--- config.mk ---
export PLATFORM = asap7
export DESIGN_NAME = mem_access_stage
export DESIGN_NICKNAME = d
export VERILOG_FILES = /design/src/rtl/mem_access_stage.sv
export SDC_FILE = /design/constraint.sdc
export NUM_CORES = 1
export LEC_CHECK = 0
export ABC_AREA = 1
export BUFFER_PORTS_ARGS = -buffer_cell BUFx2_ASAP7_75t_R
export CAP_MARGIN = 20
export CORE_MARGIN = 3
export CORE_UTILIZATION = 40
export CORNER = BC
export DETAILED_ROUTE_END_ITERATION = 16
export PLACE_DENSITY = 0.7
export SETUP_SLACK_MARGIN = 10.0
export SYNTH_ARGS = -nofsm -noshare
export SYNTH_HDL_FRONTEND = slang
export SYNTH_SLANG_ARGS = --single-unit
export TNS_END_PERCENT = 20
--- constraint.sdc ---
# times in ps, capacitances in fF
create_clock -name clk -period 382 [get_ports clk]
set_input_delay 19.1 -clock clk [delete_from_list [all_inputs] [get_ports clk]]
set_output_delay 19.1 -clock clk [all_outputs]
set_load 2 [all_outputs]
--- src/rtl/mem_access_stage.sv ---
// -----------------------------------------------------------------------------
// mem_access_stage
//   MEM pipeline stage of the MIPS core. Takes an instruction from the EX/MEM
//   register, performs the data-memory access (if any) over a req/ack bus,
//   aligns/extends load data and presents registered results to writeback.
//   Upstream is stalled (in_ready low) while a bus transaction is outstanding;
//   a transaction that sees no ack within TIMEOUT_CYCLES cycles is aborted and
//   reported as BusError.
//
// Parameters
//   TIMEOUT_CYCLES : cycles mem_req stays high without ack before abort (>= 1)
//   ADDR_W         : data-memory address width (<= 32, taken from ALUResult)
//
// Ports
//   clk, rst_n                       : clock (rising edge), async active-low reset
//   in_valid / in_ready              : EX/MEM handshake
//   ALUResult, StoreData             : address / ALU result, store data
//   MemRead, MemWrite, MemSize,
//   MemUnsigned                      : memory op control
//   RegWrite, MemALUSel, WriteReg    : writeback control carried through
//   mem_req/we/addr/be/wdata         : bus request side
//   mem_rdata, mem_ack               : bus response side
//   out_valid                        : one-cycle completion pulse
//   MEMRead, ALUResultOut,
//   MemALUSelOut, RegWriteOut,
//   WriteRegOut                      : registered results to writeback
//   AddrError, BusError              : error pulses, valid with out_valid
// -----------------------------------------------------------------------------
module mem_access_stage #(
  parameter int unsigned TIMEOUT_CYCLES = 16,
  parameter int unsigned ADDR_W         = 32
) (
  input  logic              clk,
  input  logic              rst_n,
  input  logic              in_valid,
  output logic              in_ready,
  input  logic [31:0]       ALUResult,
  input  logic [31:0]       StoreData,
  input  logic              MemRead,
  input  logic              MemWrite,
  input  logic [1:0]        MemSize,
  input  logic              MemUnsigned,
  input  logic              RegWrite,
  input  logic              MemALUSel,
  input  logic [4:0]        WriteReg,
  output logic              mem_req,
  output logic              mem_we,
  output logic [ADDR_W-1:0] mem_addr,
  output logic [3:0]        mem_be,
  output logic [31:0]       mem_wdata,
  input  logic [31:0]       mem_rdata,
  input  logic              mem_ack,
  output logic              out_valid,
  output logic [31:0]       MEMRead,
  output logic [31:0]       ALUResultOut,
  output logic              MemALUSelOut,
  output logic              RegWriteOut,
  output logic [4:0]        WriteRegOut,
  output logic              AddrError,
  output logic              BusError
);

  localparam int unsigned     CNT_W    = (TIMEOUT_CYCLES > 1) ? $clog2(TIMEOUT_CYCLES) : 1;
  localparam logic [CNT_W-1:0] CNT_LAST = CNT_W'(TIMEOUT_CYCLES - 1);

  localparam logic [1:0] SZ_BYTE = 2'b00;
  localparam logic [1:0] SZ_HALF = 2'b01;

  typedef enum logic [0:0] {
    ST_IDLE = 1'b0,
    ST_REQ  = 1'b1
  } state_e;

  // ---------------------------------------------------------------------------
  // Access helpers
  // ---------------------------------------------------------------------------

  // Byte accesses are always aligned; size 11 behaves as a word.
  function automatic logic is_misaligned(input logic [1:0] size, input logic [1:0] lo);
    logic mis;
    case (size)
      SZ_BYTE: mis = 1'b0;
      SZ_HALF: mis = lo[0];
      default: mis = (lo != 2'b00);
    endcase
    return mis;
  endfunction

  function automatic logic [3:0] byte_enables(input logic [1:0] size, input logic [1:0] lo);
    logic [3:0] be;
    case (size)
      SZ_BYTE: be = 4'b0001 << lo;
      SZ_HALF: be = 4'b0011 << lo;
      default: be = 4'b1111;
    endcase
    return be;
  endfunction

  // Replicating the store data onto every lane lets the memory pick the lane
  // purely from mem_be.
  function automatic logic [31:0] store_lanes(input logic [1:0] size, input logic [31:0] d);
    logic [31:0] w;
    case (size)
      SZ_BYTE: w = {4{d[7:0]}};
      SZ_HALF: w = {2{d[15:0]}};
      default: w = d;
    endcase
    return w;
  endfunction

  function automatic logic [31:0] load_extract(input logic [1:0]  size,
                                               input logic [1:0]  lo,
                                               input logic        uns,
                                               input logic [31:0] rdata);
    logic [7:0]  b;
    logic [15:0] h;
    logic [31:0] r;
    b = rdata[{lo, 3'b000} +: 8];
    h = rdata[{lo[1], 4'b0000} +: 16];
    case (size)
      SZ_BYTE: r = uns ? {24'h000000, b} : {{24{b[7]}}, b};
      SZ_HALF: r = uns ? {16'h0000, h}   : {{16{h[15]}}, h};
      default: r = rdata;
    endcase
    return r;
  endfunction

  // ---------------------------------------------------------------------------
  // State
  // ---------------------------------------------------------------------------
  state_e            state_q, state_d;
  logic [CNT_W-1:0]  cnt_q, cnt_d;

  // Latched request (drives the bus while in REQ)
  logic              we_q, we_d;
  logic [ADDR_W-1:0] addr_q, addr_d;
  logic [3:0]        be_q, be_d;
  logic [31:0]       wdata_q, wdata_d;
  logic [1:0]        size_q, size_d;
  logic [1:0]        lo_q, lo_d;
  logic              uns_q, uns_d;

  // Writeback fields carried across the bus transaction
  logic [31:0]       pend_alu_q, pend_alu_d;
  logic              pend_sel_q, pend_sel_d;
  logic              pend_rw_q, pend_rw_d;
  logic [4:0]        pend_wreg_q, pend_wreg_d;

  // Registered results
  logic              out_valid_q, out_valid_d;
  logic [31:0]       memread_q, memread_d;
  logic [31:0]       alu_out_q, alu_out_d;
  logic              sel_out_q, sel_out_d;
  logic              rw_out_q, rw_out_d;
  logic [4:0]        wreg_out_q, wreg_out_d;
  logic              addr_err_q, addr_err_d;
  logic              bus_err_q, bus_err_d;

  logic              acc_mem;
  logic              acc_mis;

  assign acc_mem = MemRead | MemWrite;
  assign acc_mis = is_misaligned(MemSize, ALUResult[1:0]);

  // Next-state and result computation for the IDLE/REQ controller
  always_comb begin
    state_d     = state_q;
    cnt_d       = cnt_q;
    we_d        = we_q;
    addr_d      = addr_q;
    be_d        = be_q;
    wdata_d     = wdata_q;
    size_d      = size_q;
    lo_d        = lo_q;
    uns_d       = uns_q;
    pend_alu_d  = pend_alu_q;
    pend_sel_d  = pend_sel_q;
    pend_rw_d   = pend_rw_q;
    pend_wreg_d = pend_wreg_q;
    out_valid_d = 1'b0;
    addr_err_d  = 1'b0;
    bus_err_d   = 1'b0;
    memread_d   = memread_q;
    alu_out_d   = alu_out_q;
    sel_out_d   = sel_out_q;
    rw_out_d    = rw_out_q;
    wreg_out_d  = wreg_out_q;

    case (state_q)
      ST_IDLE: begin
        if (in_valid) begin
          if (!acc_mem || acc_mis) begin
            // Completes in one cycle: plain ALU op, or misaligned access
            // rejected without touching the bus.
            out_valid_d = 1'b1;
            addr_err_d  = acc_mem;
            memread_d   = 32'h0000_0000;
            alu_out_d   = ALUResult;
            sel_out_d   = MemALUSel;
            rw_out_d    = RegWrite & ~acc_mem;
            wreg_out_d  = WriteReg;
          end else begin
            // Read+write together is a store: MemWrite alone decides we.
            state_d     = ST_REQ;
            cnt_d       = '0;
            we_d        = MemWrite;
            addr_d      = {ALUResult[ADDR_W-1:2], 2'b00};
            be_d        = byte_enables(MemSize, ALUResult[1:0]);
            wdata_d     = store_lanes(MemSize, StoreData);
            size_d      = MemSize;
            lo_d        = ALUResult[1:0];
            uns_d       = MemUnsigned;
            pend_alu_d  = ALUResult;
            pend_sel_d  = MemALUSel;
            pend_rw_d   = RegWrite;
            pend_wreg_d = WriteReg;
          end
        end else begin
          state_d = ST_IDLE;
        end
      end

      ST_REQ: begin
        // Ack wins over a timeout landing on the same cycle.
        if (mem_ack || (cnt_q == CNT_LAST)) begin
          state_d     = ST_IDLE;
          cnt_d       = '0;
          out_valid_d = 1'b1;
          bus_err_d   = ~mem_ack;
          alu_out_d   = pend_alu_q;
          sel_out_d   = pend_sel_q;
          rw_out_d    = pend_rw_q & mem_ack;
          wreg_out_d  = pend_wreg_q;
          if (mem_ack && !we_q) begin
            memread_d = load_extract(size_q, lo_q, uns_q, mem_rdata);
          end else begin
            memread_d = 32'h0000_0000;
          end
        end else begin
          cnt_d = cnt_q + {{(CNT_W-1){1'b0}}, 1'b1};
        end
      end

      default: begin
        state_d = ST_IDLE;
        cnt_d   = '0;
      end
    endcase
  end

  // State, request latch and result registers
  always_ff @(posedge clk or negedge rst_n) begin
    if (!rst_n) begin
      state_q     <= ST_IDLE;
      cnt_q       <= '0;
      we_q        <= 1'b0;
      addr_q      <= '0;
      be_q        <= 4'b0000;
      wdata_q     <= 32'h0000_0000;
      size_q      <= 2'b00;
      lo_q        <= 2'b00;
      uns_q       <= 1'b0;
      pend_alu_q  <= 32'h0000_0000;
      pend_sel_q  <= 1'b0;
      pend_rw_q   <= 1'b0;
      pend_wreg_q <= 5'd0;
      out_valid_q <= 1'b0;
      memread_q   <= 32'h0000_0000;
      alu_out_q   <= 32'h0000_0000;
      sel_out_q   <= 1'b0;
      rw_out_q    <= 1'b0;
      wreg_out_q  <= 5'd0;
      addr_err_q  <= 1'b0;
      bus_err_q   <= 1'b0;
    end else begin
      state_q     <= state_d;
      cnt_q       <= cnt_d;
      we_q        <= we_d;
      addr_q      <= addr_d;
      be_q        <= be_d;
      wdata_q     <= wdata_d;
      size_q      <= size_d;
      lo_q        <= lo_d;
      uns_q       <= uns_d;
      pend_alu_q  <= pend_alu_d;
      pend_sel_q  <= pend_sel_d;
      pend_rw_q   <= pend_rw_d;
      pend_wreg_q <= pend_wreg_d;
      out_valid_q <= out_valid_d;
      memread_q   <= memread_d;
      alu_out_q   <= alu_out_d;
      sel_out_q   <= sel_out_d;
      rw_out_q    <= rw_out_d;
      wreg_out_q  <= wreg_out_d;
      addr_err_q  <= addr_err_d;
      bus_err_q   <= bus_err_d;
    end
  end

  // mem_req is a decode of the state flop, so async reset drops it at once.
  assign mem_req      = (state_q == ST_REQ);
  assign in_ready     = (state_q == ST_IDLE) && rst_n;
  assign mem_we       = we_q;
  assign mem_addr     = addr_q;
  assign mem_be       = be_q;
  assign mem_wdata    = wdata_q;
  assign out_valid    = out_valid_q;
  assign MEMRead      = memread_q;
  assign ALUResultOut = alu_out_q;
  assign MemALUSelOut = sel_out_q;
  assign RegWriteOut  = rw_out_q;
  assign WriteRegOut  = wreg_out_q;
  assign AddrError    = addr_err_q;
  assign BusError     = bus_err_q;

endmodule

--- asap7_excerpts/config.mk ---
# Some lines of asap7/config.mk
# The design's config.mk overrides what is set with ?=.
export DONT_USE_CELLS          = *x1p*_ASAP7* *xp*_ASAP7*
export DONT_USE_CELLS          += SDF* ICG*
export IO_PLACER_H             ?= M4
export IO_PLACER_V             ?= M5
export PLACE_DENSITY ?= 0.60
export MIN_ROUTING_LAYER       ?= M2
export MIN_CLK_ROUTING_LAYER   ?= M4
export MAX_ROUTING_LAYER       ?= M7
--- asap7_excerpts/tech.lef ---
# Some lines of asap7/lef/asap7_tech_1x_201209.lef
LAYER M2
  TYPE ROUTING ;
  DIRECTION HORIZONTAL ;
  WIDTH 0.018 ;
  PITCH 0.045 0.036 ;
END M2
LAYER M3
  TYPE ROUTING ;
  DIRECTION VERTICAL ;
  PITCH 0.036 ;
  WIDTH 0.018 ;
END M3
LAYER M4
  TYPE ROUTING ;
  DIRECTION HORIZONTAL ;
  PITCH 0.048 ;
  WIDTH 0.024 ;
END M4
LAYER M5
  TYPE ROUTING ;
  DIRECTION VERTICAL ;
  PITCH 0.048 ;
  WIDTH 0.024 ;
END M5
LAYER M6
  TYPE ROUTING ;
  DIRECTION HORIZONTAL ;
  PITCH 0.064 ;
  WIDTH 0.032 ;
END M6
LAYER M7
  TYPE ROUTING ;
  DIRECTION VERTICAL ;
  PITCH 0.064 ;
  WIDTH 0.032 ;
  TYPE ROUTING ;
  DIRECTION VERTICAL ;
END M7
# Some lines of asap7/lef/asap7sc7p5t_28_R_1x_220121a.lef
SITE asap7sc7p5t
  CLASS CORE ;
  SIZE 0.054 BY 0.270 ;
END asap7sc7p5t
--- asap7_excerpts/setRC.tcl ---
# Some lines of asap7/setRC.tcl
# kohm/um and fF/um, for estimates until the routed wires are extracted.
set_layer_rc -layer M2 -resistance 4.62311E-02 -capacitance 1.84542E-01
set_layer_rc -layer M3 -resistance 3.63251E-02 -capacitance 1.53955E-01
set_layer_rc -layer M4 -resistance 2.03083E-02 -capacitance 1.89434E-01
set_layer_rc -layer M5 -resistance 1.93005E-02 -capacitance 1.71593E-01
set_layer_rc -layer M6 -resistance 1.18619E-02 -capacitance 1.76146E-01
set_layer_rc -layer M7 -resistance 1.25311E-02 -capacitance 1.47030E-01
set_wire_rc -signal -resistance 3.23151E-02 -capacitance 1.73323E-01
set_wire_rc -clock -resistance 5.13971E-02 -capacitance 1.44549E-01
--- asap7_excerpts/cells.lib ---
/* An excerpt, not the whole library; the values are those that the flow read. It holds, for a
   selection of cell families, the type with the most total area after synthesis of the first run.
   Some cells of the worst setup path after synthesis of the first run are included. Some of that
   path's arcs have their delay table, in full. Units and nominal conditions, the same in each file,
   are given once. Everything else is left out. */
/* asap7/lib/NLDM/asap7sc7p5t_INVBUF_RVT_FF_nldm_220122.lib.gz */
library (asap7sc7p5t_INVBUF_RVT_FF_nldm_211120) {
  delay_model : table_lookup;
  capacitive_load_unit (1,ff);
  leakage_power_unit : "1pW";
  time_unit : "1ps";
  voltage_unit : "1V";
  nom_temperature : 0;
  nom_voltage : 0.77;
  operating_conditions (PVT_0P77V_0C) {
    process : 1;
    temperature : 0;
    voltage : 0.77;
  }
  lu_table_template (delay_template_7x7_x1) {
    variable_1 : input_net_transition;
    variable_2 : total_output_net_capacitance;
  }
  cell (INVx1_ASAP7_75t_R) {
    area : 0.04374;
    pin (Y) {
      direction : output;
      function : "!A";
      timing () {
        related_pin : "A";
        timing_sense : negative_unate;
        timing_type : combinational;
        cell_rise (delay_template_7x7_x1) {
          index_1 ("5, 10, 20, 40, 80, 160, 320");
          index_2 ("0.72, 1.44, 2.88, 5.76, 11.52, 23.04, 46.08");
          values ( \
            "5.14806, 7.10554, 10.9386, 18.4988, 33.611, 63.8098, 124.057", \
            "6.61307, 8.77241, 12.5882, 20.1878, 35.2695, 65.3812, 125.717", \
            "8.68634, 11.5546, 16.0743, 23.6779, 38.7117, 68.7532, 129.057", \
            "11.5826, 15.3862, 21.4407, 30.6086, 45.8807, 76.0423, 136.01", \
            "15.5679, 20.7902, 28.861, 41.2033, 59.6935, 89.9615, 149.886", \
            "21.3729, 28.3053, 39.0587, 55.8996, 80.5968, 117.616, 178.899", \
            "30.1036, 39.2435, 53.6985, 75.924, 109.691, 159.007, 233.942" \
          );
        }
      }
    }
    pin (A) {
      direction : input;
      capacitance : 0.683716;
    }
  }
}
/* asap7/lib/NLDM/asap7sc7p5t_OA_RVT_FF_nldm_211120.lib.gz */
library (asap7sc7p5t_OA_RVT_FF_nldm_211120) {
  cell (OAI21x1_ASAP7_75t_R) {
    area : 0.11664;
    leakage_power () {
      value : 91.5746;
    }
    pin (Y) {
      direction : output;
      function : "(!A1 * !A2) + (!B)";
    }
    pin (A1) {
      direction : input;
      capacitance : 1.23921;
    }
    pin (A2) {
      direction : input;
      capacitance : 1.07892;
    }
    pin (B) {
      direction : input;
      capacitance : 1.37889;
    }
  }
}
/* asap7/lib/NLDM/asap7sc7p5t_SIMPLE_RVT_FF_nldm_211120.lib.gz */
library (asap7sc7p5t_SIMPLE_RVT_FF_nldm_250407) {
  lu_table_template (delay_template_7x7) {
    variable_1 : input_net_transition;
    variable_2 : total_output_net_capacitance;
  }
  cell (AND2x2_ASAP7_75t_R) {
    area : 0.08748;
    pin (Y) {
      direction : output;
      function : "(A * B)";
      timing () {
        related_pin : "A";
        timing_sense : positive_unate;
        timing_type : combinational;
        cell_fall (delay_template_7x7) {
          index_1 ("5, 10, 20, 40, 80, 160, 320");
          index_2 ("1.44, 2.88, 5.76, 11.52, 23.04, 46.08, 92.16");
          values ( \
            "14.7889, 17.0451, 20.8803, 27.86, 41.3652, 68.1907, 121.715", \
            "16.4898, 18.7461, 22.5859, 29.5735, 43.0813, 69.8785, 123.438", \
            "19.8157, 22.0731, 25.917, 32.9184, 46.4411, 73.2667, 126.787", \
            "25.0816, 27.4386, 31.3662, 38.4146, 51.9648, 78.7589, 132.277", \
            "32.54, 35.0937, 39.1746, 46.3279, 59.9448, 86.7175, 140.217", \
            "43.3031, 46.1448, 50.5439, 57.8752, 71.442, 98.2539, 151.8", \
            "59.4116, 62.6412, 67.507, 75.2738, 89.032, 115.719, 169.205" \
          );
        }
      }
    }
    pin (A) {
      direction : input;
      capacitance : 0.565527;
    }
    pin (B) {
      direction : input;
      capacitance : 0.577011;
    }
  }
  cell (NAND2x1_ASAP7_75t_R) {
    area : 0.08748;
    cell_leakage_power : 73.0228;
    leakage_power () {
      value : 73.0228;
    }
    pin (Y) {
      direction : output;
      function : "(!A) + (!B)";
    }
    pin (A) {
      direction : input;
      capacitance : 1.07898;
    }
    pin (B) {
      direction : input;
      capacitance : 1.08055;
    }
  }
  cell (NOR2x1_ASAP7_75t_R) {
    area : 0.08748;
    pin (Y) {
      direction : output;
      function : "(!A * !B)";
      timing () {
        related_pin : "A";
        timing_sense : negative_unate;
        timing_type : combinational;
        cell_fall (delay_template_7x7) {
          index_1 ("5, 10, 20, 40, 80, 160, 320");
          index_2 ("0.72, 1.44, 2.88, 5.76, 11.52, 23.04, 46.08");
          values ( \
            "6.96654, 8.75091, 12.1944, 18.948, 32.341, 59.0431, 112.399", \
            "8.47459, 10.2766, 13.7406, 20.5226, 33.9263, 60.629, 113.963", \
            "10.7685, 13.0528, 16.8839, 23.7075, 37.1277, 63.8568, 117.242", \
            "13.8616, 16.8677, 21.8466, 29.9675, 43.6113, 70.3589, 123.718", \
            "18.0619, 21.9238, 28.4973, 39.1519, 55.9191, 83.3349, 136.721", \
            "23.8376, 28.8276, 37.3514, 51.4132, 73.4674, 107.691, 162.808", \
            "31.9482, 38.4618, 49.5851, 67.7862, 96.8577, 141.957, 211.3" \
          );
        }
      }
    }
    pin (A) {
      direction : input;
      capacitance : 1.08944;
    }
    pin (B) {
      direction : input;
      capacitance : 1.10419;
    }
  }
}
/* asap7/lib/NLDM/asap7sc7p5t_SEQ_RVT_FF_nldm_220123.lib */
library (asap7sc7p5t_SEQ_RVT_FF_nldm_220123) {
  cell (DFFASRHQNx1_ASAP7_75t_R) {
    area : 0.37908;
    leakage_power () {
      value : 190.671;
    }
    pin (QN) {
      direction : output;
      function : "IQN";
    }
    pin (CLK) {
      direction : input;
      capacitance : 0.503152;
    }
    pin (D) {
      direction : input;
      capacitance : 0.623429;
    }
    pin (RESETN) {
      direction : input;
      capacitance : 0.802909;
    }
    pin (SETN) {
      direction : input;
      capacitance : 1.16446;
    }
    ff (IQN,IQNN) {
      clear : "!SETN";
      clocked_on : "CLK";
      next_state : "!D";
      preset : "!RESETN";
    }
  }
}
The excerpt's cells in the synthesized netlist of the first run
Cells by type
  DFFASRHQNx1: count 158, area 59.895 um2
  OAI21x1: count 160, area 18.662 um2
  NAND2x1: count 119, area 10.410 um2
  INVx1: count 234, area 10.235 um2
  NOR2x1: count 52, area 4.549 um2
  AND2x2: count 35, area 3.062 um2
  other types (23): count 278, area 30.151 um2
  total: count 1036, area 136.965 um2

Worst setup path after synthesis of the first run, arc by arc
No wires, ideal clock.
Start of the path
  path kind: flip-flop to flip-flop
  launch clock arrival: 0.0 ps
Arcs
  DFFASRHQNx1: timing arc CLK->QN, edges rise->rise, input transition 0.0 ps, load 4.45 fF, cell delay 50.0 ps, arrival at the output 50.0 ps
  NOR2x1: timing arc A->Y, edges rise->fall, input transition 36.4 ps, load 2.21 fF, cell delay 18.7 ps, arrival at the output 68.8 ps
  AND2x2: timing arc A->Y, edges fall->fall, input transition 21.4 ps, load 1.34 fF, cell delay 20.0 ps, arrival at the output 88.8 ps
  INVx1: timing arc A->Y, edges fall->rise, input transition 7.3 ps, load 1.71 fF, cell delay 8.6 ps, arrival at the output 97.4 ps
  OAI21x1: timing arc A2->Y, edges rise->fall, input transition 12.3 ps, load 1.33 fF, cell delay 8.7 ps, arrival at the output 106.1 ps
  BUFx6f: timing arc A->Y, edges fall->fall, input transition 15.6 ps, load 7.40 fF, cell delay 17.5 ps, arrival at the output 123.6 ps
  INVx5: timing arc A->Y, edges fall->rise, input transition 9.9 ps, load 10.05 fF, cell delay 10.2 ps, arrival at the output 133.8 ps
  NOR2x2: timing arc A->Y, edges rise->fall, input transition 14.6 ps, load 1.91 fF, cell delay 10.2 ps, arrival at the output 144.0 ps
  BUFx6f: timing arc A->Y, edges fall->fall, input transition 16.6 ps, load 17.83 fF, cell delay 22.4 ps, arrival at the output 166.4 ps
  BUFx12f: timing arc A->Y, edges fall->fall, input transition 18.7 ps, load 10.33 fF, cell delay 17.9 ps, arrival at the output 184.3 ps
  OAI21x1: timing arc A2->Y, edges fall->rise, input transition 9.0 ps, load 0.62 fF, cell delay 8.3 ps, arrival at the output 192.6 ps
End of the path
  arrival time: 192.6 ps
  data required time: 366.7 ps
  slack: 174.2 ps

==> flow_summary_export.csv, run 1 <==
group,metric,value,unit
clock_network,cts_root_buf,"BUFx4",
yosys,synth.distinct_cells,29,
clock_network,clock_latency,64,ps
timing,whs,-1.71,ps
place,gp_routability_congestion,0.557,
clock_network,path_clk_slew,13,ps
final_layout,fin_nets,1886,
yosys,ys_seq_area_share,43.7,%
power,leakage,0.0928,uW
yosys,synthTopCellsByCount,"INVx1, OAI21x1, DFFASRHQNx1, NAND2x1, AOI21x1",
setup_path,crit_path_end_kind,"primary output",
final_layout,synthToLayoutAreaGrowth,41.4,%
place,hpwlAfterDp,2.86,mm
detailed_routing,drt_iter0_drc,199,
yosys,yosys-top-cells-area,"DFFASRHQNx1, OAI21x1, NAND2x1, AOI21x1, INVx1",
timing,finalHoldViolCount,4,
clock_network,clock_path_buffers,2,
yosys,netlist_area,137,um2
detailed_routing,drt-total-wl,4.08,mm
setup_path,required,363,ps
clock_network,tritoncts,"done",
timing,timing.final.crit_share,86.8,%
setup_path,critPathLaunchType,"flop",
clock_network,numCtsBuffers,17,
power,power_frac_comb,45.5,%
detailed_routing,dr.pass1.iters,4,
clock_network,cts_htree_levels,4,
final_layout,fillerInstances,1688,
yosys,synth_most_common_cell,"INVx1",
timing,worstMarginPinSlew,264,ps
floorplanning,coreArea,334,um2
yosys,synth_comb_area_leader,"compound AO/OA/AOI/OAI gates",
global_routing,grt_max_degree,80,
outcome,violations,"negative hold slack",
timing,fmax,3.02,GHz
yosys,synth_top_area_cell,"DFFASRHQNx1",
final_layout,drive_gt1_share,41.5,%
floorplanning,die_y,24.5,um
setup_path,cp_max_fo,73,
timing,skew,4.09,ps
yosys,synth_xor_area_share,0.117,%
detailed_routing,ant_nets,0,
yosys,yosysWarnings,1,
min_path,hold_class,"in2async",
yosys,synth_compound_area_share,27.9,%
floorplanning,dieArea,600,um2
timing,fin_setup_tns,0,ps
power,power.switching,1010,uW
power,clkPwrFrac,24.0,%
global_routing,grt.total_usage,8.12,%
setup_path,cp_slowest_stage_delay,52,ps
place,io_buffers,254,
power,power_frac_seq,30.5,%
yosys,synth_top_area_share,43.7,%
clock_network,cts.sinks,158,
setup_path,path_cells,"BUFx3 > BUFx6f > AND2x2 > BUFx2",
floorplanning,die_w,24.5,um
flow_run,cap_violations,0,
place,place_ws,101,ps
final_layout,antenna_cells,0,
setup_path,critPathSlowestCell,"AND2x2",
power,p_int,1590,uW
timing,slew_headroom,17.5,%
yosys,synthArstFlopShare,100,%
floorplanning,rows,67,
detailed_routing,vias,11800,
timing,slew_violations,0,
yosys,synthCells,1036,
floorplanning,start_util,41.0,%
timing,setup_viol,0,
timing,fin_crit,332,ps
yosys,synth_top_flop_cell,"DFFASRHQNx1",
setup_path,arrival,312,ps
outcome,outcome,"finished with violations",
yosys,ys_seq_elements,158,
timing,timing.final.ws_setup,50.5,ps
detailed_routing,wl_per_cell,2.12,um
detailed_routing,drc,0,
global_routing,grt_pass1_vias,11100,
final_layout,seqCellArea,59.9,um2
power,peakVddDrop,0.00360,V
yosys,postSynthAreaPerCell,0.132,um2
timing,rsz0062_at_grt,"no",
detailed_routing,viasPerCell,6.15,
final_layout,multi_input_area,60.3,um2
global_routing,grt_overflow_total,0,
floorplanning,ios,257,
yosys,yosys.area_share.simple,15.9,%
global_routing,grt_pass1_wl,6.08,mm
power,powerDensity,13400,nW/um2
setup_path,criticalPathCategory,"reg2out",
yosys,synth_fa_ha_area_share,0,%
power,switching_share,38.7,%
power by group through the flow:
| stage | clock network, uW | registers (uW) | logic [uW] |
|---|---|---|---|
| after global routing | 651 | 800 | 1250 |
| after floorplan | 0 | 794 | 794 |
| final | 624 | 793 | 1180 |
| after global placement | 0 | 803 | 1050 |
| after CTS | 633 | 794 | 1170 |
| after detailed placement | 0 | 805 | 1060 |
metrics by stage:
| stage | area (um2) | hold slack (ps) | std cells | total power, uW | utilization, % |
|---|---|---|---|---|---|
| final | 194 | -1.71 | 1920 | 2600 | 58.0 |
| after global routing | 194 | 0.00926 | 1920 | 2700 | 58.0 |
| after CTS | 191 | -18.7 | 1886 | 2600 | 57.2 |
| after detailed placement | 163 | 34.0 | 1538 | 1870 | 48.7 |
| after global placement | 163 | 33.7 | 1538 | 1860 | 48.7 |
| after floorplan | 144 | 2.20 | 1194 | 1590 | - |
cell families after synthesis:
kind of cell    after synthesis
compound gates              341
xor+xnor                      1
buf+inv                     304
flops                       158
other cells                   2
simple gates                230
metal layers:
layer  GRT usage (%)  part of all wire [%]  wire [um]
M4              3.88                    14        555
M6                 0                     0          0
M5              3.67                   7.3        296
M2              16.1                    32       1310
M7                 0                     0          0
M3              16.1                    47       1920
what timing repair did:
item / 4_1_cts / 5_1_grt
gates resized for setup: 0 / 0
hold endpoints to repair: 195 / 18
setup buffers: 0 / 0
hold buffers: 317 / 34
area by class of cell:
class,count,share of cell area (%)
Clock buffer,25,2.56
Clock inverter,6,0.271
Inverter,239,5.47
Multi-Input combinational cell,572,31.1
Sequential cell,158,30.9
Tap cell,134,2.02
Tie cell,160,3.61
Timing Repair Buffer,626,24.0
flip-flops by register name, indices dropped and copies added (netlist names):
register,cells
MemALUSelOut,1
mem_req,1
cnt_q,4
pend_wreg_q,5
RegWriteOut,1
BusError,1
MEMRead,32
lo_q,1
pend_alu_q,31
uns_q,1
ALUResultOut,32
mem_we,1
out_valid,1
pend_sel_q,1
pend_rw_q,1
size_q,2
AddrError,1
WriteRegOut,5
mem_be,4
mem_wdata,32
critical path: cells and delay by family (launching register included):
family | cells | cell delay (ps)
AND/OR/NAND/NOR | 1 | 52
flip-flops | 1 | 45
buffers and inverters | 3 | 67
cells in the final DEF, fill, tap and decap left out, drive strengths merged, types with 16 or more instances in the layout:
master and n:
AND2 35, AO21 46, AOI21 88, BUF 651
DFFASRHQN 158, INV 245, NAND2 119, NOR2 53
NOR3 16, OA21 30, OAI21 160, TIEHI 158
final timing paths:
kind | startpoint | cells after the start | end | slack [ps]
min in group clk | mem_rdata[23] | 6 | MEMRead[23] | 3
worst min register to register | MEMRead[3] | 1 | MEMRead[3] | 38
max in group asynchronous | rst_n | 4 | ALUResultOut[26] | 322
worst min-delay path | rst_n | 4 | ALUResultOut[5] | -2
worst max register to register | pend_alu_q[1] | 11 | MEMRead[14] | 100
worst max-delay path | mem_req | 4 | in_ready | 50
Power figures use the tool's default switching activity.
==> inputs of run 2 (changes only) <==
--- a/config.mk
+++ b/config.mk
@@ -12,7 +12,7 @@
 export CORE_UTILIZATION = 40
 export CORNER = BC
 export DETAILED_ROUTE_END_ITERATION = 16
-export PLACE_DENSITY = 0.7
+export PLACE_DENSITY = 0.64
 export SETUP_SLACK_MARGIN = 10.0
 export SYNTH_ARGS = -nofsm -noshare
 export SYNTH_HDL_FRONTEND = slang
==> flow_summary_export.csv, run 2 (synthesis results as in run 1) <==
group,metric,value,unit
outcome,outcome,"finished, final reports clean",
place,place_ws,97.7,ps
place,hpwlAfterDp,2.86,mm
place,place_area,163,um2
floorplanning,dieArea,600,um2
floorplanning,ios,257,
clock_network,tritoncts,"done",
final_layout,fin_nets,1891,
setup_path,cp_top_family,"flip-flops",
timing,rsz0062_at_grt,"no",
final_layout,final_common_cell,"BUFx2",
final_layout,fillerInstances,1831,
detailed_routing,vias,11600,
final_layout,layout_common_cells,"BUFx2, INVx1, OAI21x1",
timing,worstMarginPinSlew,184,ps
clock_network,clock_path_buffers,2,
global_routing,grt_max_degree,74,
timing,skew,4.68,ps
timing,finalHoldViolCount,0,
final_layout,drive_gt1_share,41.7,%
setup_path,critPathLaunchType,"flop",
timing,fin_setup_tns,0,ps
timing,fin_crit,313,ps
floorplanning,die_w,24.5,um
flow_run,cap_violations,0,
floorplanning,coreArea,334,um2
power,power,2590,uW
min_path,hold_class,"in2reg",
power,leakage,0.0934,uW
timing,timing.final.crit_share,81.9,%
detailed_routing,drc,0,
detailed_routing,ant_nets,0,
power,peakVddDrop,0.00444,V
clock_network,clock_latency,65,ps
final_layout,synthToLayoutAreaGrowth,41.9,%
global_routing,grt_overflow_total,0,
timing,setup_viol,0,
detailed_routing,dr_wl_m4,488,um
setup_path,required,363,ps
setup_path,arrival,294,ps
setup_path,cp_slowest_stage_delay,80,ps
setup_path,criticalPathCategory,"reg2out",
detailed_routing,dr.max_layer_used,"M5",
global_routing,grt_pass1_wl,5.97,mm
timing,slew_violations,0,
place,gp_routability_congestion,0.561,
timing,timing.final.ws_setup,69.2,ps
final_layout,postLayoutCellArea,194,um2
detailed_routing,wl_m2,1.36,mm
clock_network,cts.sinks,158,
clock_network,path_clk_slew,14,ps
detailed_routing,drt_iter0_drc,154,
clock_network,numCtsBuffers,17,
final_layout,antenna_cells,0,
setup_path,critPathLaunch,"mem_req",
setup_path,critPathSlowestCell,"DFFASRHQNx1",
timing,slew_headroom,42.5,%
detailed_routing,wl_m3,1.84,mm
detailed_routing,dr.pass1.iters,4,
floorplanning,start_util,41.0,%
place,io_buffers,254,
detailed_routing,drt-total-wl,3.96,mm
final_layout,fin_util,58.2,%
clock_network,cts_root_buf,"BUFx4",
detailed_routing,wl_per_cell,2.06,um
setup_path,crit_path_end_kind,"primary output",
detailed_routing,viasPerCell,6.03,
setup_path,r2r-start,"mem_req",
power,powerDensity,13300,nW/um2
clock_network,cts_htree_levels,4,
min_path,hold_path.startpoint,"ALUResult[13]",
setup_path,path_buf_inv,2,
timing,fmax,3.20,GHz
setup_path,path_cells,"BUFx6f > AND2x2 > BUFx2",
floorplanning,die_y,24.5,um
global_routing,grt_pass1_vias,11000,
global_routing,grt.total_usage,7.93,%
floorplanning,rows,67,
setup_path,cp_max_fo,73,
==> run 2: cell types whose count changed in the layout (fill, tap and decap cells not counted) <==
cell / delta
BUFx2: +6
INVx3: -2
INVx4: +2
INVx5: -2
BUFx6f: +1
CKINVDCx5p33: +1
==> run 2: power by group <==
part	switching, uW	internal, uW
Clock	249	376
Sequential	68.0	733
Combinational	678	486
==> run 2: worst reg2reg max path: stages (launching register included) <==
cell	delay, ps
DFFASRHQNx1	80
NOR2x1	33
OAI21x1	24
INVx5	22
NOR2x2	49
BUFx6f	44
AOI21x1	25
==> run 2: path summary, 6_finish.rpt <==
check	to	slack, ps	depth (start not counted)
max in group asynchronous	mem_wdata[18]	313	5
max reg2reg	ALUResultOut[25]	90	6
min reg2reg	MEMRead[1]	38	1
min	pend_alu_q[13]	2	6
min in group asynchronous	pend_alu_q[4]	10	5
max	in_ready	69	3
==> run 2: layout make-up <==
| type | instances | area (um2) | share of cell area (%) |
|---|---|---|---|
| clock buffers | 27 | 5.10 | 2.63 |
| inverters | 239 | 10.6 | 5.45 |
| well taps | 134 | 3.91 | 2.01 |
| multi-input cells | 572 | 60.3 | 31.0 |
| tie cells | 160 | 7.00 | 3.60 |
| clock inverters | 5 | 0.671 | 0.345 |
| flip-flops and latches | 158 | 59.9 | 30.8 |
| repair buffers | 631 | 46.9 | 24.1 |
==> run 2: repair_timing <==
| item | in CTS | in global routing |
|---|---|---|
| resized for setup | 0 | 0 |
| setup buffers | 0 | 0 |
| endpoints found under the hold margin | 192 | 20 |
| hold buffers | 317 | 38 |
==> run 2: stage by stage <==
stage	instances	hold WS, ps
after floorplan	1194	2.20
after detailed placement	1539	33.0
after global placement	1539	32.7
after CTS	1888	-18.9
after global routing	1926	0.139
final	1926	2.01
==> run 2: layer usage <==
layer  up-vias  GRT usage (%)
M7           -              0
M3         622           15.7
M1        4521              -
M5           0           3.52
M2        6296           15.7
M4         167           3.97
M6           0              0
==> inputs of run 3 (changes only) <==
--- a/config.mk
+++ b/config.mk
@@ -5,7 +5,7 @@
 export SDC_FILE = /design/constraint.sdc
 export NUM_CORES = 1
 export LEC_CHECK = 0
-export ABC_AREA = 1
+export ABC_AREA = 0
 export BUFFER_PORTS_ARGS = -buffer_cell BUFx2_ASAP7_75t_R
 export CAP_MARGIN = 20
 export CORE_MARGIN = 3
==> constraint.sdc (replaced) <==
# times in ps, capacitances in fF
create_clock -name clk -period 290 [get_ports clk]
set_input_delay 14.5 -clock clk [delete_from_list [all_inputs] [get_ports clk]]
set_output_delay 14.5 -clock clk [all_outputs]
set_load 2 [all_outputs]
==> flow_summary_export.csv, run 3 <==
group,metric,value,unit
outcome,outcome,"finished, final reports clean",
power,power.switching,1130,uW
clock_network,cts_root_buf,"BUFx4",
timing,rsz0062_at_grt,"no",
power,power_frac_comb,40.2,%
final_layout,synthToLayoutAreaGrowth,44.4,%
timing,whs,1.67,ps
detailed_routing,drc,0,
timing,slew_violations,0,
timing,worstMarginPinSlew,154,ps
timing,fin_crit,271,ps
global_routing,grt.total_usage,8.26,%
timing,setup_viol,0,
min_path,hold_depth,5,
final_layout,fillerInstances,1638,
yosys,ys_seq_area_share,49.0,%
setup_path,path_cells,"OR4x1 > AO22x1 > AO21x2 > BUFx6f > AO32x1 > BUFx2",
min_path,hold_path.startpoint,"ALUResult[0]",
place,gp_routability_congestion,0.554,
min_path,hold_class,"in2reg",
clock_network,path_clk_slew,13,ps
setup_path,r2r-start,"cnt_q[0]",
detailed_routing,dr.pass1.iters,4,
final_layout,drive_gt1_share,50.6,%
yosys,yosysWarnings,1,
floorplanning,rows,63,
yosys,synthTopCellsByCount,"INVx1, DFFASRHQNx1, AO21x1, AND2x2, NAND2x1",
setup_path,rrSetupSlack,19,ps
timing,skew,3.59,ps
setup_path,required,349,ps
setup_path,arrival,330,ps
floorplanning,die_y,23.5,um
yosys,synth_most_common_cell,"INVx1",
floorplanning,dieArea,551,um2
floorplanning,coreArea,297,um2
final_layout,antenna_cells,0,
place,place_area,148,um2
timing,timing.final.crit_share,93.3,%
detailed_routing,drt-total-wl,3.91,mm
global_routing,grt_max_degree,53,
power,power_frac_seq,36.5,%
detailed_routing,drt_iter0_drc,303,
place,hpwlAfterDp,2.80,mm
setup_path,r2r_end,"MEMRead[8]",
detailed_routing,wl_per_cell,2.26,um
yosys,netlist_area,122,um2
global_routing,grt_pass1_vias,10200,
final_layout,postLayoutCellArea,177,um2
global_routing,grt_pass1_wl,5.76,mm
yosys,synth_top_area_share,49.0,%
final_layout,fin_util,59.5,%
power,peakVddDrop,0.00616,V
yosys,synth_top_area_cell,"DFFASRHQNx1",
setup_path,crit_path_end_kind,"flop",
final_layout,final_common_cell,"BUFx2",
yosys,synth.distinct_cells,32,
clock_network,numCtsBuffers,17,
detailed_routing,ant_nets,0,
final_layout,layout_common_cells,"BUFx2, INVx1, DFFASRHQNx1, TIEHIx1, AO21x1",
yosys,ys_seq_elements,158,
clock_network,clock_path_buffers,2,
yosys,yosys-top-cells-area,"DFFASRHQNx1, AO21x1, AOI21x1, OA211x2, INVx1",
timing,slew_headroom,51.8,%
timing,fin_setup_tns,0,ps
clock_network,cts_htree_levels,4,
setup_path,criticalPathCategory,"reg2reg",
min_path,hold_path_end,"ALUResultOut[0]",
power,switching_share,36.3,%
yosys,postSynthAreaPerCell,0.140,um2
setup_path,critPathLaunchType,"flop",
floorplanning,die_w,23.5,um
final_layout,fin_nets,1703,
setup_path,critPathSlowestCell,"DFFASRHQNx1",
floorplanning,ios,257,
floorplanning,start_util,41.2,%
timing,finalHoldViolCount,0,
clock_network,ctsResizeCount,0,
power,clkPwrFrac,23.3,%
clock_network,clock_latency,63,ps
place,io_buffers,254,
flow_run,cap_violations,0,
power,leakage,0.0894,uW
detailed_routing,viasPerCell,6.36,
yosys,synth_top_flop_cell,"DFFASRHQNx1",
setup_path,cp_max_fo,52,
setup_path,cp_slowest_stage_delay,62,ps
power,powerDensity,17700,nW/um2
clock_network,postCtsSetupBuffers,0,
power,p_int,1990,uW
yosys,synthArstFlopShare,100,%
clock_network,tritoncts,"done",
global_routing,grt_overflow_total,0,
detailed_routing,vias,11000,
power,power,3130,uW
timing,fmax,3.70,GHz
clock_network,cts.sinks,158,
setup_path,r2r.worst_path.cells,6,
yosys,synthCells,876,
run 3: changes by cell type in the layout (fill, tap and decap cells not counted), moves of 13 or more:
| cell | before | now |
|---|---|---|
| NOR2x1 | 52 | 13 |
| BUFx2 | 611 | 581 |
| AOI21x1 | 88 | 62 |
| INVx1 | 234 | 161 |
| OR2x2 | 0 | 13 |
| AO21x1 | 46 | 84 |
| NOR3x1 | 16 | 0 |
| OA21x2 | 30 | 17 |
| OR3x1 | 0 | 22 |
| AO32x1 | 0 | 26 |
| OAI21x1 | 160 | 2 |
| NAND2x1 | 117 | 71 |
| OA211x2 | 8 | 61 |
| AND2x2 | 35 | 74 |
run 3: per-layer routing:
metal | share of wire [%] | global-route usage [%] | wire [um]
M7 | 0 | 0 | 0
M6 | 0 | 0 | 0
M5 | 5.8 | 3.37 | 227
M4 | 15 | 4.76 | 571
M3 | 47 | 16.2 | 1850
M2 | 32 | 16.2 | 1260
run 3: layout make-up:
cell class / count / area, um2 / share of cell area, %
flip-flops and latches: 158 / 59.9 / 33.9
multi-input cells: 488 / 49.3 / 27.9
repair buffers: 604 / 44.7 / 25.3
inverters: 162 / 7.16 / 4.06
tie cells: 160 / 7.00 / 3.96
clock buffers: 20 / 3.79 / 2.15
well taps: 126 / 3.67 / 2.08
clock inverters: 11 / 1.01 / 0.570
run 3: per-stage QoR:
step / cells / setup slack (ps)
final: 1729 / 19.4
after global routing: 1729 / 22.4
after CTS: 1684 / 48.3
after detailed placement: 1371 / 64.2
after global placement: 1371 / 67.0
after floorplan: 1034 / 91.7
run 3: critical path: cells and delay by family, from the launching register on:
| family | cells | cell delay, ps |
|---|---|---|
| buffers and inverters | 2 | 35 |
| AO/OA/AOI/OAI | 3 | 92 |
| flip-flops | 1 | 62 |
| AND/OR/NAND/NOR | 1 | 36 |
run 3: power groups by stage:
stage	combinational, uW	sequential, uW	clock (uW)
after detailed placement	1150	1160	0
after CTS	1250	1140	742
after floorplan	812	1130	0
final	1260	1140	729
after global routing	1330	1150	765
after global placement	1150	1150	0
run 3: cell families after synthesis:
group	count (synthesis)	synth area share, %
AND/OR/NAND/NOR	205	14.7
AO/OA/AOI/OAI	282	25.4
other	2	0.0716
XOR/XNOR	1	0.131
buffers and inverters	228	10.7
flip-flops	158	49.0
run 3: how the worst max path moves through the flow:
| stage | cells past startpoint | startpoint | to | slack [ps] |
|---|---|---|---|---|
| after CTS | 3 | mem_req | in_ready | 48 |
| after floorplan | 8 | cnt_q[0] | ALUResultOut[0] | 92 |
| after global placement | 6 | pend_alu_q[1] | MEMRead[11] | 67 |
| after detailed placement | 4 | mem_req | mem_wdata[10] | 64 |
| after global routing | 6 | mem_req | MEMRead[8] | 22 |
| final | 6 | cnt_q[0] | MEMRead[8] | 19 |
run 3: repair_timing:
| action | in CTS | in global routing |
|---|---|---|
| hold endpoints to repair | 192 | 33 |
| hold buffers | 282 | 45 |
| setup endpoints to repair | 0 | 0 |
